## src/rtl/ifu_ctl_pkg.sv

```systemverilog
// ifu_ctl_pkg: shared types and constants for the hxd32 fetch sequencer.
//   ifu_state_e    : fetch FSM states (also exported on the debug port)
//   PC_SEL_*       : pc_wr_sel_o encodings
//   PC_INC_*       : pc_inc_sel_o encodings
//   CNT_W          : width of the boot / wait counters (limits up to 255)
//   is_compressed  : RVC detection from the two low instruction bits
package ifu_ctl_pkg;

  typedef enum logic [2:0] {
    ST_BOOT  = 3'd0,
    ST_REQ   = 3'd1,
    ST_WAIT  = 3'd2,
    ST_HOLD  = 3'd3,
    ST_FAULT = 3'd4
  } ifu_state_e;

  localparam logic PC_SEL_NEXT = 1'b0;
  localparam logic PC_SEL_ALU  = 1'b1;
  localparam logic PC_INC_4    = 1'b0;
  localparam logic PC_INC_2    = 1'b1;

  localparam int CNT_W = 8;

  // A 32-bit instruction always has 2'b11 in its low bits; anything else
  // is a 16-bit compressed encoding.
  function automatic logic is_compressed(input logic [1:0] lo);
    return lo != 2'b11;
  endfunction

endpackage

```

## src/rtl/ifu_wdt.sv

```systemverilog
// ifu_wdt: saturating up-counter with synchronous clear and count enable.
//   i_clk, i_rst : clock, asynchronous active-high reset
//   i_clr        : clear count to zero (has priority over i_en)
//   i_en         : count this cycle
//   o_hit        : high on the enabled cycle that is the LIMIT-th since clear,
//                  so a consumer acting on o_hit reacts after exactly LIMIT
//                  enabled cycles
module ifu_wdt #(
  parameter int W     = 8,
  parameter int LIMIT = 4
) (
  input  logic i_clk,
  input  logic i_rst,
  input  logic i_clr,
  input  logic i_en,
  output logic o_hit
);

  localparam logic [W-1:0] LIM = W'(LIMIT);

  logic [W-1:0] r_cnt;

  always_ff @(posedge i_clk or posedge i_rst) begin
    if (i_rst) begin
      r_cnt <= '0;
    end else if (i_clr) begin
      r_cnt <= '0;
    end else if (i_en && (r_cnt != LIM)) begin
      r_cnt <= r_cnt + 1'b1;
    end
  end

  assign o_hit = i_en && (r_cnt == (LIM - 1'b1));

endmodule

```

## src/rtl/ifu_ctl.sv

```systemverilog
// ifu_ctl: fetch sequencer for the hxd32 IFU.
//   clk_i, rst_i        : clock, asynchronous active-high reset
//   iram_rd_req_o       : IRAM read request (address = current PC)
//   iram_rd_gnt_i       : IRAM accepted the request this cycle
//   iram_rd_vld_i       : IRAM read data valid
//   iram_rd_data_i      : IRAM read data
//   inst_vld_o          : instruction held for decode
//   inst_data_o         : held instruction word
//   inst_rdy_i          : decode takes the instruction this cycle
//   br_taken_i          : execute redirect (target on the ALU path)
//   pc_wr_en_o          : PC update strobe (combinational)
//   pc_wr_sel_o         : 0 = sequential PC, 1 = ALU target
//   pc_inc_sel_o        : 0 = +4, 1 = +2
//   fetch_fault_o       : sticky IRAM timeout flag
//   dbg_state_o         : current FSM state
//
// Handshakes: a transfer happens on a cycle where the source's valid/request
// and the sink's ready/grant are both high. Once raised, inst_vld_o and
// inst_data_o stay unchanged until decode accepts or a redirect drops them.
// IRAM read data is accepted only in WAIT; a valid seen in any other state is
// a stale response and is ignored.
module ifu_ctl
  import ifu_ctl_pkg::*;
#(
  parameter int XLEN       = 32,
  parameter int ILEN       = 32,
  parameter int BOOT_DELAY = 4,
  parameter int MAX_WAIT   = 15
) (
  input  logic            clk_i,
  input  logic            rst_i,
  output logic            iram_rd_req_o,
  input  logic            iram_rd_gnt_i,
  input  logic            iram_rd_vld_i,
  input  logic [ILEN-1:0] iram_rd_data_i,
  output logic            inst_vld_o,
  output logic [ILEN-1:0] inst_data_o,
  input  logic            inst_rdy_i,
  input  logic            br_taken_i,
  output logic            pc_wr_en_o,
  output logic            pc_wr_sel_o,
  output logic            pc_inc_sel_o,
  output logic            fetch_fault_o,
  output ifu_state_e      dbg_state_o
);

  if (XLEN < 2 || ILEN < 2 || BOOT_DELAY < 1 || BOOT_DELAY > 255 ||
      MAX_WAIT < 1 || MAX_WAIT > 255) begin : g_param_check
    $error("ifu_ctl: parameter out of range");
  end

  ifu_state_e      r_state;
  logic            r_kill;
  logic            r_inst_vld;
  logic [ILEN-1:0] r_inst_data;
  logic            r_fault;

  logic w_active;
  logic w_redirect;
  logic w_accept;
  logic w_gnt_take;
  logic w_boot_done;
  logic w_timeout;

  assign w_active   = (r_state == ST_REQ) || (r_state == ST_WAIT) ||
                      (r_state == ST_HOLD);
  assign w_redirect = w_active && br_taken_i;
  // A redirect beats a same-cycle decode accept.
  assign w_accept   = (r_state == ST_HOLD) && inst_rdy_i && !br_taken_i;
  // A grant during a redirect cycle is not taken: the request is masked.
  assign w_gnt_take = (r_state == ST_REQ) && iram_rd_gnt_i && !br_taken_i;

  ifu_wdt #(.W(CNT_W), .LIMIT(BOOT_DELAY)) u_boot_wdt (
    .i_clk (clk_i),
    .i_rst (rst_i),
    .i_clr (1'b0),
    .i_en  (r_state == ST_BOOT),
    .o_hit (w_boot_done)
  );

  // Counts every WAIT cycle without data, including while a killed response
  // is still outstanding.
  ifu_wdt #(.W(CNT_W), .LIMIT(MAX_WAIT)) u_wait_wdt (
    .i_clk (clk_i),
    .i_rst (rst_i),
    .i_clr (w_gnt_take),
    .i_en  ((r_state == ST_WAIT) && !iram_rd_vld_i),
    .o_hit (w_timeout)
  );

  always_ff @(posedge clk_i or posedge rst_i) begin
    if (rst_i) begin
      r_state     <= ST_BOOT;
      r_kill      <= 1'b0;
      r_inst_vld  <= 1'b0;
      r_inst_data <= '0;
      r_fault     <= 1'b0;
    end else begin
      case (r_state)
        ST_BOOT: begin
          if (w_boot_done) r_state <= ST_REQ;
        end
        ST_REQ: begin
          if (w_gnt_take) r_state <= ST_WAIT;
        end
        ST_WAIT: begin
          if (iram_rd_vld_i) begin
            r_kill <= 1'b0;
            if (!r_kill && !br_taken_i) begin
              r_inst_data <= iram_rd_data_i;
              r_inst_vld  <= 1'b1;
              r_state     <= ST_HOLD;
            end else begin
              r_state <= ST_REQ;
            end
          end else if (w_timeout) begin
            r_kill  <= 1'b0;
            r_fault <= 1'b1;
            r_state <= ST_FAULT;
          end else if (br_taken_i) begin
            r_kill <= 1'b1;
          end
        end
        ST_HOLD: begin
          if (br_taken_i || inst_rdy_i) begin
            r_inst_vld <= 1'b0;
            r_state    <= ST_REQ;
          end
        end
        ST_FAULT: begin
          r_state <= ST_FAULT;
        end
        default: begin
          r_state <= ST_BOOT;
        end
      endcase
    end
  end

  assign iram_rd_req_o = (r_state == ST_REQ) && !br_taken_i;
  assign inst_vld_o    = r_inst_vld;
  assign inst_data_o   = r_inst_data;
  assign fetch_fault_o = r_fault;
  assign pc_wr_en_o    = w_redirect || w_accept;
  assign pc_wr_sel_o   = w_redirect ? PC_SEL_ALU : PC_SEL_NEXT;
  assign pc_inc_sel_o  = (w_accept && is_compressed(r_inst_data[1:0])) ?
                         PC_INC_2 : PC_INC_4;
  assign dbg_state_o   = r_state;

endmodule

```

## config.mk

```make
export PLATFORM = ihp-sg13g2
export DESIGN_NAME = ifu_ctl
export DESIGN_NICKNAME = d
export VERILOG_FILES = /design/src/rtl/ifu_ctl_pkg.sv /design/src/rtl/ifu_wdt.sv /design/src/rtl/ifu_ctl.sv
export SDC_FILE = /design/constraint.sdc
export NUM_CORES = 1
export LEC_CHECK = 0
export BUFFER_PORTS_ARGS = -buffer_cell sg13g2_buf_2
export CAP_MARGIN = 20
export CORE_MARGIN = 20
export CORE_UTILIZATION = 47
export DETAILED_ROUTE_END_ITERATION = 12
export PLACE_DENSITY = 0.87
export SYNTH_ARGS = -nofsm -noshare
export SYNTH_HDL_FRONTEND = slang
export SYNTH_HIERARCHICAL = 1
export SYNTH_SLANG_ARGS = --single-unit
export TNS_END_PERCENT = 30
```

## constraint.sdc

```tcl
create_clock -name clk_i -period 1.38 [get_ports clk_i]
set_input_delay 0.069 -clock clk_i [delete_from_list [all_inputs] [get_ports clk_i]]
set_output_delay 0.069 -clock clk_i [all_outputs]
set_load 0.02 [all_outputs]
```

## ihp-sg13g2_excerpts/config.mk

```make
# From ihp-sg13g2/config.mk (excerpt)
# A value set with ?= is a default, which the design's own settings replace.
export DONT_USE_CELLS += \
sg13g2_lgcp_1 \
sg13g2_sighold \
sg13g2_slgcp_1 \
sg13g2_dfrbp_2
export IO_PLACER_V ?= Metal2
export IO_PLACER_H ?= Metal3
export MIN_ROUTING_LAYER    ?= Metal2
export MAX_ROUTING_LAYER    ?= Metal5
```

## ihp-sg13g2_excerpts/tech.lef

```lef
# From ihp-sg13g2/lef/sg13g2_tech.lef (excerpt)
LAYER Metal2
  TYPE ROUTING ;
  DIRECTION VERTICAL ;
  PITCH 0.48 ;
  WIDTH 0.20 ;
END Metal2
LAYER Metal3
  TYPE ROUTING ;
  DIRECTION HORIZONTAL ;
  PITCH 0.42 ;
  WIDTH 0.20 ;
END Metal3
LAYER Metal4
  TYPE ROUTING ;
  DIRECTION VERTICAL ;
  PITCH 0.48 ;
  WIDTH 0.20 ;
END Metal4
LAYER Metal5
  TYPE ROUTING ;
  DIRECTION HORIZONTAL ;
  PITCH 0.42 ;
  WIDTH 0.20 ;
END Metal5
# From ihp-sg13g2/lef/sg13g2_stdcell.lef (excerpt)
SITE CoreSite
  CLASS CORE ;
  SIZE 0.48 BY 3.78 ;
END CoreSite
```

## ihp-sg13g2_excerpts/setRC.tcl

```tcl
# From ihp-sg13g2/setRC.tcl (excerpt)
# Resistance in kohm and capacitance in pF, per um of wire. Final timing uses extracted values instead.
set_layer_rc -layer Metal2 -resistance 2.53519E-03 -capacitance 1.69121E-04
set_layer_rc -layer Metal3 -resistance 1.54329E-03 -capacitance 1.82832E-04
set_layer_rc -layer Metal4 -resistance 6.31424E-04 -capacitance 1.66454E-04
set_layer_rc -layer Metal5 -resistance 6.84051E-04 -capacitance 8.57431E-05
set_wire_rc -signal -resistance 2.07259E-03 -capacitance 1.73072E-04
set_wire_rc -clock -resistance 2.48603E-03 -capacitance 1.44812E-04
```

## ihp-sg13g2_excerpts/cells.lib

```liberty
/* An excerpt, not the whole library; the values are those that the flow read. It holds, for a
   selection of cell families, the type with the most total area after synthesis of run 1. It also
   covers part of the worst setup path after layout of run 1. Some of that path's arcs have their
   delay table, in full. Everything else is left out. */
/* ihp-sg13g2/lib/sg13g2_stdcell_typ_1p20V_25C.lib */
library (sg13g2_stdcell_typ_1p20V_25C) {
  delay_model : table_lookup;
  capacitive_load_unit (1,pf);
  leakage_power_unit : "1pW";
  time_unit : "1ns";
  voltage_unit : "1V";
  nom_temperature : 25;
  nom_voltage : 1.2;
  operating_conditions (sg13g2_stdcell_typ_1p20V_25C) {
    process : 1;
    temperature : 25;
    voltage : 1.2;
  }
  lu_table_template (TIMING_DELAY_7x7ds1) {
    variable_1 : input_net_transition;
    variable_2 : total_output_net_capacitance;
  }
  cell (sg13g2_a21oi_1) {
    area : 9.072;
    cell_leakage_power : 114.477;
    pin (Y) {
      direction : "output";
      function : "!((A1*A2)+B1)";
      timing () {
        related_pin : "A2";
        timing_sense : negative_unate;
        timing_type : combinational;
        cell_rise (TIMING_DELAY_7x7ds1) {
          index_1 ("0.0186, 0.0966, 0.174, 0.3294, 0.6408, 1.263, 2.5074");
          index_2 ("0.001, 0.0234, 0.039, 0.0648, 0.108, 0.18, 0.3");
          values ( \
            "0.0549455, 0.186451, 0.276798, 0.42621, 0.675843, 1.09195, 1.7847", \
            "0.0831245, 0.219637, 0.310125, 0.459486, 0.709508, 1.12567, 1.81979", \
            "0.100136, 0.247476, 0.338835, 0.488364, 0.738427, 1.15533, 1.84734", \
            "0.12236, 0.296557, 0.393826, 0.546295, 0.796906, 1.21322, 1.90683", \
            "0.149599, 0.375366, 0.487611, 0.654506, 0.914106, 1.33362, 2.02739", \
            "0.180584, 0.486707, 0.627909, 0.826543, 1.11728, 1.56075, 2.26428", \
            "0.221985, 0.635455, 0.826465, 1.08257, 1.43728, 1.94731, 2.70578" \
          );
        }
      }
    }
    pin (A1) {
      direction : "input";
      capacitance : 0.00301392;
    }
    pin (A2) {
      direction : "input";
      capacitance : 0.00304949;
    }
    pin (B1) {
      direction : "input";
      capacitance : 0.00287829;
    }
  }
  cell (sg13g2_buf_8) {
    area : 23.5872;
    cell_leakage_power : 692.69;
    pin (X) {
      direction : "output";
      function : "A";
    }
    pin (A) {
      direction : "input";
      capacitance : 0.00856578;
    }
  }
  cell (sg13g2_dfrbpq_1) {
    area : 48.9888;
    cell_leakage_power : 510.516;
    pin (Q) {
      direction : "output";
      function : "IQ";
    }
    pin (CLK) {
      direction : "input";
      capacitance : 0.00276968;
    }
    pin (D) {
      direction : "input";
      capacitance : 0.00141962;
    }
    pin (RESET_B) {
      direction : "input";
      capacitance : 0.00508666;
    }
    ff (IQ,IQN) {
      clear : "RESET_B'";
      clocked_on : "CLK";
      next_state : "D";
    }
  }
  cell (sg13g2_mux2_1) {
    area : 18.144;
    cell_leakage_power : 246.339;
    pin (X) {
      direction : "output";
      function : "(!S*A0)+(S*A1)";
    }
    pin (A0) {
      direction : "input";
      capacitance : 0.00278055;
    }
    pin (A1) {
      direction : "input";
      capacitance : 0.00288461;
    }
    pin (S) {
      direction : "input";
      capacitance : 0.00505031;
    }
  }
  cell (sg13g2_nand3_1) {
    area : 9.072;
    pin (Y) {
      direction : "output";
      function : "!(A*B*C)";
      timing () {
        related_pin : "B";
        timing_sense : negative_unate;
        timing_type : combinational;
        cell_fall (TIMING_DELAY_7x7ds1) {
          index_1 ("0.0186, 0.0966, 0.174, 0.3294, 0.6408, 1.263, 2.5074");
          index_2 ("0.001, 0.0234, 0.039, 0.0648, 0.108, 0.18, 0.3");
          values ( \
            "0.0533148, 0.188643, 0.281644, 0.435409, 0.692412, 1.12095, 1.83511", \
            "0.0793009, 0.223065, 0.316535, 0.470481, 0.727995, 1.15692, 1.87092", \
            "0.0964369, 0.254611, 0.349713, 0.504202, 0.761771, 1.19054, 1.9057", \
            "0.119542, 0.308527, 0.411013, 0.569884, 0.82877, 1.25777, 1.97299", \
            "0.151558, 0.395689, 0.514605, 0.689952, 0.960926, 1.39386, 2.10871", \
            "0.19783, 0.52577, 0.675432, 0.886294, 1.19177, 1.65365, 2.38264", \
            "0.268195, 0.709684, 0.911292, 1.18024, 1.55747, 2.09096, 2.88425" \
          );
        }
      }
    }
    pin (A) {
      direction : "input";
      capacitance : 0.00287977;
    }
    pin (B) {
      direction : "input";
      capacitance : 0.00300949;
    }
    pin (C) {
      direction : "input";
      capacitance : 0.00297917;
    }
  }
  cell (sg13g2_nor2_1) {
    area : 7.2576;
    cell_leakage_power : 82.9235;
    pin (Y) {
      direction : "output";
      function : "!(A+B)";
    }
    pin (A) {
      direction : "input";
      capacitance : 0.00304068;
    }
    pin (B) {
      direction : "input";
      capacitance : 0.00291906;
    }
  }
  cell (sg13g2_or3_2) {
    area : 14.5152;
    pin (X) {
      direction : "output";
      function : "(A+B+C)";
      timing () {
        related_pin : "B";
        timing_sense : positive_unate;
        timing_type : combinational;
        cell_fall (TIMING_DELAY_7x7ds1) {
          index_1 ("0.0186, 0.0966, 0.174, 0.3294, 0.6408, 1.263, 2.5074");
          index_2 ("0.001, 0.0468, 0.078, 0.1296, 0.216, 0.36, 0.6");
          values ( \
            "0.162252, 0.253196, 0.29382, 0.355497, 0.453527, 0.613858, 0.880199", \
            "0.19095, 0.282222, 0.323342, 0.384695, 0.482738, 0.643483, 0.909409", \
            "0.214567, 0.306466, 0.347586, 0.409424, 0.507473, 0.668036, 0.934152", \
            "0.253358, 0.348234, 0.390093, 0.45225, 0.550885, 0.711587, 0.977972", \
            "0.3108, 0.411926, 0.454646, 0.517968, 0.616838, 0.777972, 1.0444", \
            "0.388263, 0.501672, 0.546548, 0.610675, 0.710829, 0.871315, 1.13769", \
            "0.493124, 0.62597, 0.676313, 0.744563, 0.846058, 1.00856, 1.27469" \
          );
        }
      }
    }
    pin (A) {
      direction : "input";
      capacitance : 0.00258569;
    }
    pin (B) {
      direction : "input";
      capacitance : 0.00252154;
    }
    pin (C) {
      direction : "input";
      capacitance : 0.00239671;
    }
  }
}
```

-- Use of the excerpt's cells after synthesis of run 1
- cells by type (cell type ; number ; total area (um2)):
    dfrbpq_1 ; 54 ; 2645.4
    mux2_1 ; 37 ; 671.3
    nor2_1 ; 20 ; 145.2
    a21oi_1 ; 12 ; 108.9
    buf_8 ; 4 ; 94.3
    nand3_1 ; 5 ; 45.4
    or3_2 ; 3 ; 43.5
    types not in the excerpt (26) ; 83 ; 840.0
    all cells ; 218 ; 4593.9

-- Worst setup path after layout of run 1, arc by arc
Loads are pin plus wire capacitance. Wire resistance can move a delay away from a plain table lookup.
- kind: flip-flop to flip-flop
- launch clock arrival: 0.2302 ns
- arc by arc (cell type ; pins ; edges ; wire delay to the input (ns) ; slew at the input (ns) ; output load (pF) ; arc delay (ns)):
    dfrbpq_1 ; CLK to Q ; rise to fall ; 0.0000 ; 0.0536 ; 0.0251 ; 0.2296
    nand2b_2 ; A_N to Y ; fall to fall ; 0.0000 ; 0.0826 ; 0.0210 ; 0.1609
    nor3_2 ; C to Y ; fall to rise ; 0.0003 ; 0.0798 ; 0.0202 ; 0.1532
    nand3_1 ; B to Y ; rise to fall ; 0.0002 ; 0.1607 ; 0.0086 ; 0.1465
    buf_4 ; A to X ; fall to fall ; 0.0001 ; 0.1055 ; 0.0258 ; 0.1201
    buf_1 ; A to X ; fall to fall ; 0.0002 ; 0.0358 ; 0.0077 ; 0.0765
    or3_2 ; B to X ; fall to fall ; 0.0000 ; 0.0332 ; 0.0069 ; 0.1793
    a21oi_1 ; A2 to Y ; fall to rise ; 0.0001 ; 0.0466 ; 0.0050 ; 0.0887
- arrival: 1.3862 ns
- data required time: 1.4859 ns
- slack: 0.0997 ns

==> flow_metrics.py, run 1 <==
metrics = {
    "global_route": {
        "overflow": 0,
        "grt_pass1_vias": 1999,
        "antenna_found_initial": 0,
        "grt_max_degree": 11,
        "grt_usage_pct": 6.26,
        "grt_first_pass_wirelength_um": 13500,
    },
    "timing": {
        "drv_fanout": 0,
        "post-route-period-util_pct": 92.8,
        "fin_skew_ns": 0.00747,
        "tightest_slew_ns": 0.232,
        "slew_viol_final": 0,
        "final.setup.tns_ns": 0,
        "period_minus_slack_ns": 1.28,
        "max_freq_ghz": 0.781,
        "setup-violations-final": 0,
        "finalHoldViolations": 0,
        "slew_headroom_pct": 90.8,
    },
    "clocking": {
        "ctsHoldBuffers": 0,
        "cts.sinks": 54,
        "cts_buffers": 9,
        "clk_latency_ns": 0.23,
        "cts_buffer_depth": 2,
        "cts_tree": "built",
        "clkTransAtPathRegs_ns": 0.05,
        "cts_root_buffer": "buf_4",
        "cts_max_level": 3,
    },
    "setup_path": {
        "crit_path_end_kind": "register",
        "path_cells": "nand2b_2, nor3_2, nand3_1, buf_4, buf_1, or3_2, a21oi_1",
        "slowest_delay_ns": 0.23,
        "critPathRequiredTime_ns": 1.49,
        "critical_path_class": "register to register",
        "worst_ep_arrival_time_ns": 1.39,
        "cp_num_buf_inv": 2,
        "critical_path.max_fanout": 5,
        "cpMaxStageDelayCell": "dfrbpq_1",
        "crit_family": "simple AND/OR/NAND/NOR gates",
        "startpoint_type": "register",
    },
    "synth": {
        "yosys.area.top_type": "dfrbpq_1",
        "synth-seq-cells": 54,
        "synthCells": 218,
        "ys.flop_type": "dfrbpq_1",
        "yosysMostFrequentCell": "dfrbpq_1",
        "synthDistinctLibCells": 33,
        "synth_commonest_cells": "54 x dfrbpq_1, 37 x mux2_1, 20 x nor2_1",
        "synth_top_cell_area_share_pct": 57.6,
        "syn_avg_cell_area_um2": 21.1,
        "syn_nets": 256,
        "ys_warn_count": 5,
        "synthTopCellsByArea": "dfrbpq_1 58%, mux2_1 15%, nor2_1 3.2%",
        "syn_area_um2": 4590,
        "seq_area_frac_synth_pct": 57.6,
    },
    "layout": {
        "n_fill_cell": 448,
        "multi_input_area_um2": 1750,
        "seq_area_um2": 2650,
        "antenna_cells": 0,
        "area_delta_synth_final_pct": 21.8,
        "layout-drive-gt1-share_pct": 32.0,
        "fin_cells": 334,
        "final_nets": 367,
    },
    "pwr": {
        "power_density_nw_per_um2": 939,
        "max-vdd-ir-drop_v": 0.00737,
        "swShare_pct": 25.8,
        "internal_power_mw": 3.90,
        "netSwitchingPower_mw": 1.36,
        "seqPwrFrac_pct": 59.4,
        "p_clk_share_pct": 11.6,
        "p_total_mw": 5.26,
        "leakage_nw": 271,
        "power.share.combinational_pct": 29.0,
    },
    "floorplanning": {
        "die_h_um": 139,
        "initial_utilization_pct": 49.4,
        "io-pin-count": 79,
        "well_tap_count": 0,
        "coreArea_um2": 9300,
        "die_x_um": 139,
        "core.rowCount": 25,
        "dieArea_um2": 19300,
    },
    "status": {
        "status": "finished clean",
    },
    "hold_path": {
        "hold_path.class": "input port to register",
    },
    "flow_run": {
        "cap_violations": 0,
    },
    "drt": {
        "postRouteAntennaNets": 0,
        "via_per_inst": 5.93,
        "dr.first_iter.drc_count": 76,
        "drc": 0,
        "routedWlPerCell_um": 27.0,
        "routed_wl_um": 9030,
        "num_vias": 1981,
        "drtPass1Iterations": 4,
    },
    "place": {
        "dp.cells": 313,
        "portBuffers": 78,
        "gp_congestion": 0.574,
        "hpwl_um": 7220,
    },
}
## worst reg2reg max path: cells and delay by family, from the launching register on
| kind | cells | stage delay [ns] |
|---|---|---|
| flops | 1 | 0.23 |
| buf+inv | 2 | 0.20 |
| compound gates | 1 | 0.09 |
| simple gates | 4 | 0.64 |
## logic make-up (layout without fill, tap and decap cells)
family / after synthesis / after routing / synth area share (%)
muxes: 37 / 37 / 14.6
DFF: 54 / 54 / 57.6
and+or+nand+nor: 79 / 79 / 17.1
AOI/OAI and AO/OA: 22 / 22 / 4.62
other: 1 / 1 / 0.158
xor gates and xnor gates: 4 / 4 / 1.26
buffers and inverters: 21 / 137 / 4.70
## final timing paths
check / start / endpoint / slack, ns / cells past startpoint
setup reg to reg: dbg_state_o[2] / u_wait_wdt/r_cnt[5] / 0.1 / 7
min in group asynchronous: rst_i / dbg_state_o[1] / 0.21 / 2
max in group asynchronous: rst_i / inst_data_o[8] / 0.81 / 4
hold / removal: iram_rd_data_i[24] / inst_data_o[24] / 0.03 / 2
hold reg to reg: r_kill / r_kill / 0.29 / 2
setup / recovery: dbg_state_o[2] / u_wait_wdt/r_cnt[5] / 0.1 / 7
## metrics by stage
stage                     instance area [um^2]  util [%]  worst slack, ns  hold slack (ns)
after floorplan                           4620         -         -0.00208            0.200
after global placement                    5360      57.6            0.143            0.262
after detailed placement                  5360      57.6           0.0648            0.263
after CTS                                 5540      59.5           0.0450           0.0137
after global routing                      5600      60.2         -0.00726          0.00857
final                                     5600      60.2           0.0997           0.0277
## layout by cell type (no fill, tap or decap), types with 3 or more instances in the layout
cell type | Yosys | layout
or3_2 | 3 | 3
nor3_2 | 2 | 3
nand3_1 | 5 | 5
nor2b_1 | 6 | 6
buf_4 | 2 | 10
nor3_1 | 14 | 13
buf_2 | 2 | 82
buf_1 | 2 | 32
a21oi_1 | 12 | 11
inv_1 | 11 | 13
o21ai_1 | 5 | 5
nand2_1 | 7 | 7
a22oi_1 | 3 | 3
mux2_1 | 37 | 37
dfrbpq_1 | 54 | 52
xor2_1 | 3 | 3
and2_1 | 3 | 3
nor2_1 | 20 | 20
nand2b_1 | 3 | 3
nor4_2 | 3 | 4
## area by class of cell
type / count / share of cell area (%)
Tie cell: 1 / 0.130
Clock inverter: 2 / 0.194
Multi-Input combinational cell: 142 / 31.2
Sequential cell: 54 / 47.3
Clock buffer: 14 / 2.98
Timing Repair Buffer: 110 / 17.1
Inverter: 11 / 1.07
## flip-flops by register name (all words and copies together), names as in the netlist
| register | flops |
|---|---|
| dbg_state_o | 3 |
| fetch_fault_o | 1 |
| inst_data_o | 32 |
| inst_vld_o | 1 |
| r_kill | 1 |
| u_boot_wdt/r_cnt | 8 |
| u_wait_wdt/r_cnt | 8 |
## metal layers
metal,vias up,track usage [%],routed length (um)
Metal1,1032,-,-
Metal2,903,16.2,4850
Metal3,44,9.63,4000
Metal5,-,0,10
Metal4,2,0,169
## power groups by stage
stage / sequential (mW) / combinational [mW] / clock [mW]
2_1_floorplan: 3.39 / 0.649 / 0
3_3_place_gp: 3.12 / 1.47 / 0
3_5_place_dp: 3.16 / 1.50 / 0
4_1_cts: 3.12 / 1.51 / 0.629
5_1_grt: 3.16 / 1.65 / 0.676
6_report: 3.12 / 1.52 / 0.611
## repair_timing
item,4_1_cts,5_1_grt
gates resized for setup,0,3
setup endpoints to repair,0,7
setup buffers,0,5
Power figures use the tool's default switching activity.
==> inputs of run 2 (changes only) <==
--- a/config.mk
+++ b/config.mk
@@ -11,6 +11,8 @@
 export CORE_UTILIZATION = 47
 export DETAILED_ROUTE_END_ITERATION = 12
 export PLACE_DENSITY = 0.87
+export REMOVE_ABC_BUFFERS = 1
+export SLEW_MARGIN = 20
 export SYNTH_ARGS = -nofsm -noshare
 export SYNTH_HDL_FRONTEND = slang
 export SYNTH_HIERARCHICAL = 1
==> run 2 against run 1 <==
Utilization is 0.64 points lower. Clock skew is 0.0039 ns lower. Clock power is 7.9% lower. Flip-flop and latch count stayed put. Register-to-register slack hardly changed. Critical path type unchanged. Global-route usage is 0.11 points lower. Clock-buffer cell count is 5 lower. Worst hold slack worse by 0.0033 ns. Cell area is 1.1% lower. Cell count is 3.0% lower.
==> flow_metrics.py, run 2 (synthesis results as in run 1) <==
metrics = {
    "pwr": {
        "leakage_nw": 269,
        "power.share.combinational_pct": 29.4,
        "internal_power_mw": 3.86,
        "p_clk_share_pct": 10.9,
        "power_density_nw_per_um2": 937,
        "netSwitchingPower_mw": 1.33,
        "swShare_pct": 25.6,
        "seqPwrFrac_pct": 59.7,
        "max-vdd-ir-drop_v": 0.00621,
        "p_total_mw": 5.19,
    },
    "timing": {
        "setup-violations-final": 0,
        "finalHoldViolations": 0,
        "hold_ws_ns": 0.0244,
        "fin_skew_ns": 0.00354,
        "slew_headroom_pct": 89.3,
        "post-route-period-util_pct": 93.2,
        "drv_fanout": 0,
        "fin_ws_ns": 0.0937,
        "period_minus_slack_ns": 1.29,
        "max_freq_ghz": 0.777,
        "rsz0062_at_grt": "no",
        "tightest_slew_ns": 0.269,
        "slew_viol_final": 0,
    },
    "drt": {
        "num_vias": 1917,
        "dr.first_iter.drc_count": 95,
        "routedWlPerCell_um": 27.2,
        "postRouteAntennaNets": 0,
        "routed_wl_um": 8820,
        "drtPass1Iterations": 4,
        "via_per_inst": 5.92,
        "drc": 0,
    },
    "clocking": {
        "cts_tree": "built",
        "cts_buffers": 9,
        "clkTransAtPathRegs_ns": 0.05,
        "cts_root_buffer": "buf_4",
        "cts_buffer_depth": 2,
        "clk_latency_ns": 0.23,
        "cts_max_level": 3,
        "cts.sinks": 54,
    },
    "setup_path": {
        "r2r_end": "u_wait_wdt/r_cnt[7]",
        "regToRegSetupSlack_ns": 0.09,
        "worstReg2RegStart": "dbg_state_o[2]",
        "crit_family": "simple AND/OR/NAND/NOR gates",
        "slowest_delay_ns": 0.29,
        "startpoint_type": "register",
        "crit_path_end_kind": "register",
        "critPathRequiredTime_ns": 1.50,
        "worst_ep_arrival_time_ns": 1.41,
        "crit_cells": 5,
        "cp_num_buf_inv": 0,
        "ff2ff_path_depth": 5,
        "critical_path.max_fanout": 6,
        "critical_path_class": "register to register",
        "cpMaxStageDelayCell": "nand3_1",
        "path_cells": "nand2b_2, nor3_2, nand3_1, nor4_2, mux2_1",
    },
    "global_route": {
        "grt_first_pass_wirelength_um": 13300,
        "grt_usage_pct": 6.15,
        "overflow": 0,
        "antenna_found_initial": 0,
        "grt_max_degree": 11,
        "grt_pass1_vias": 2010,
    },
    "layout": {
        "stdcell_area_um2": 5540,
        "multi_input_area_um2": 1750,
        "area_delta_synth_final_pct": 20.5,
        "largest_reg_flops": 32,
        "seq_area_um2": 2650,
        "final_cell_mix": "83 x buf_2, 54 x dfrbpq_1, 37 x mux2_1",
        "layout_commonest_cell": "buf_2",
        "antenna_cells": 0,
        "n_fill_cell": 478,
        "layout-drive-gt1-share_pct": 33.0,
        "final_nets": 362,
    },
    "hold_path": {
        "hold_path.class": "input port to register",
        "hold_path.startpoint": "iram_rd_data_i[24]",
        "hold_end": "inst_data_o[24]",
        "hold_path_depth": 2,
    },
    "floorplanning": {
        "initial_utilization_pct": 49.4,
        "well_tap_count": 0,
        "dieArea_um2": 19300,
        "coreArea_um2": 9300,
        "core.rowCount": 25,
        "die_h_um": 139,
        "io-pin-count": 79,
        "die_x_um": 139,
    },
    "place": {
        "place_area_um2": 5350,
        "place_ws_ns": 0.0781,
        "portBuffers": 78,
        "gp_congestion": 0.559,
        "hpwl_um": 7040,
    },
    "flow_run": {
        "cap_violations": 0,
    },
    "status": {
        "status": "finished clean",
    },
}
run 2: layout make-up:
class,instances,area share [%]
Sequential cell,54,47.8
Multi-Input combinational cell,142,31.6
Timing Repair Buffer,105,16.9
Clock buffer,9,2.36
Inverter,11,1.08
Clock inverter,2,0.197
Tie cell,1,0.131
run 2: repair_timing:
| action | 4_1_cts | 5_1_grt |
|---|---|---|
| hold buffers | 0 | 1 |
| gates resized for setup | 0 | 5 |
| setup buffers | 0 | 0 |
| endpoints found under the setup margin | 0 | 5 |
| hold endpoints to repair | 0 | 1 |
run 2: stage by stage:
step	instances	setup TNS, ns	util [%]
final	324	0	59.6
after global routing	324	0	59.6
after detailed placement	312	0	57.6
after floorplan	208	-21.33	-
after CTS	323	0	59.1
after global placement	312	0	57.6
run 2: worst max path at each step:
stage | start | end
2_1_floorplan | dbg_state_o[2] | inst_data_o[0]
3_3_place_gp | dbg_state_o[2] | dbg_state_o[0]
3_5_place_dp | dbg_state_o[1] | dbg_state_o[0]
4_1_cts | dbg_state_o[0] | pc_inc_sel_o
5_1_grt | dbg_state_o[0] | pc_inc_sel_o
6_report | dbg_state_o[2] | u_wait_wdt/r_cnt[7]
run 2: routing by layer:
metal | GRT usage [%] | vias to the layer above | wire, um
Metal1 | - | 1015 | -
Metal2 | 15.1 | 882 | 4610
Metal3 | 10.1 | 20 | 4140
Metal4 | 0 | 0 | 66
Metal5 | 0 | - | 0
run 2: power groups by stage:
stage	clock [mW]	sequential (mW)	combinational (mW)
6_report	0.563	3.10	1.53
3_3_place_gp	0	3.10	1.49
3_5_place_dp	0	3.12	1.51
2_1_floorplan	0	3.39	0.593
4_1_cts	0.578	3.09	1.53
5_1_grt	0.623	3.14	1.64
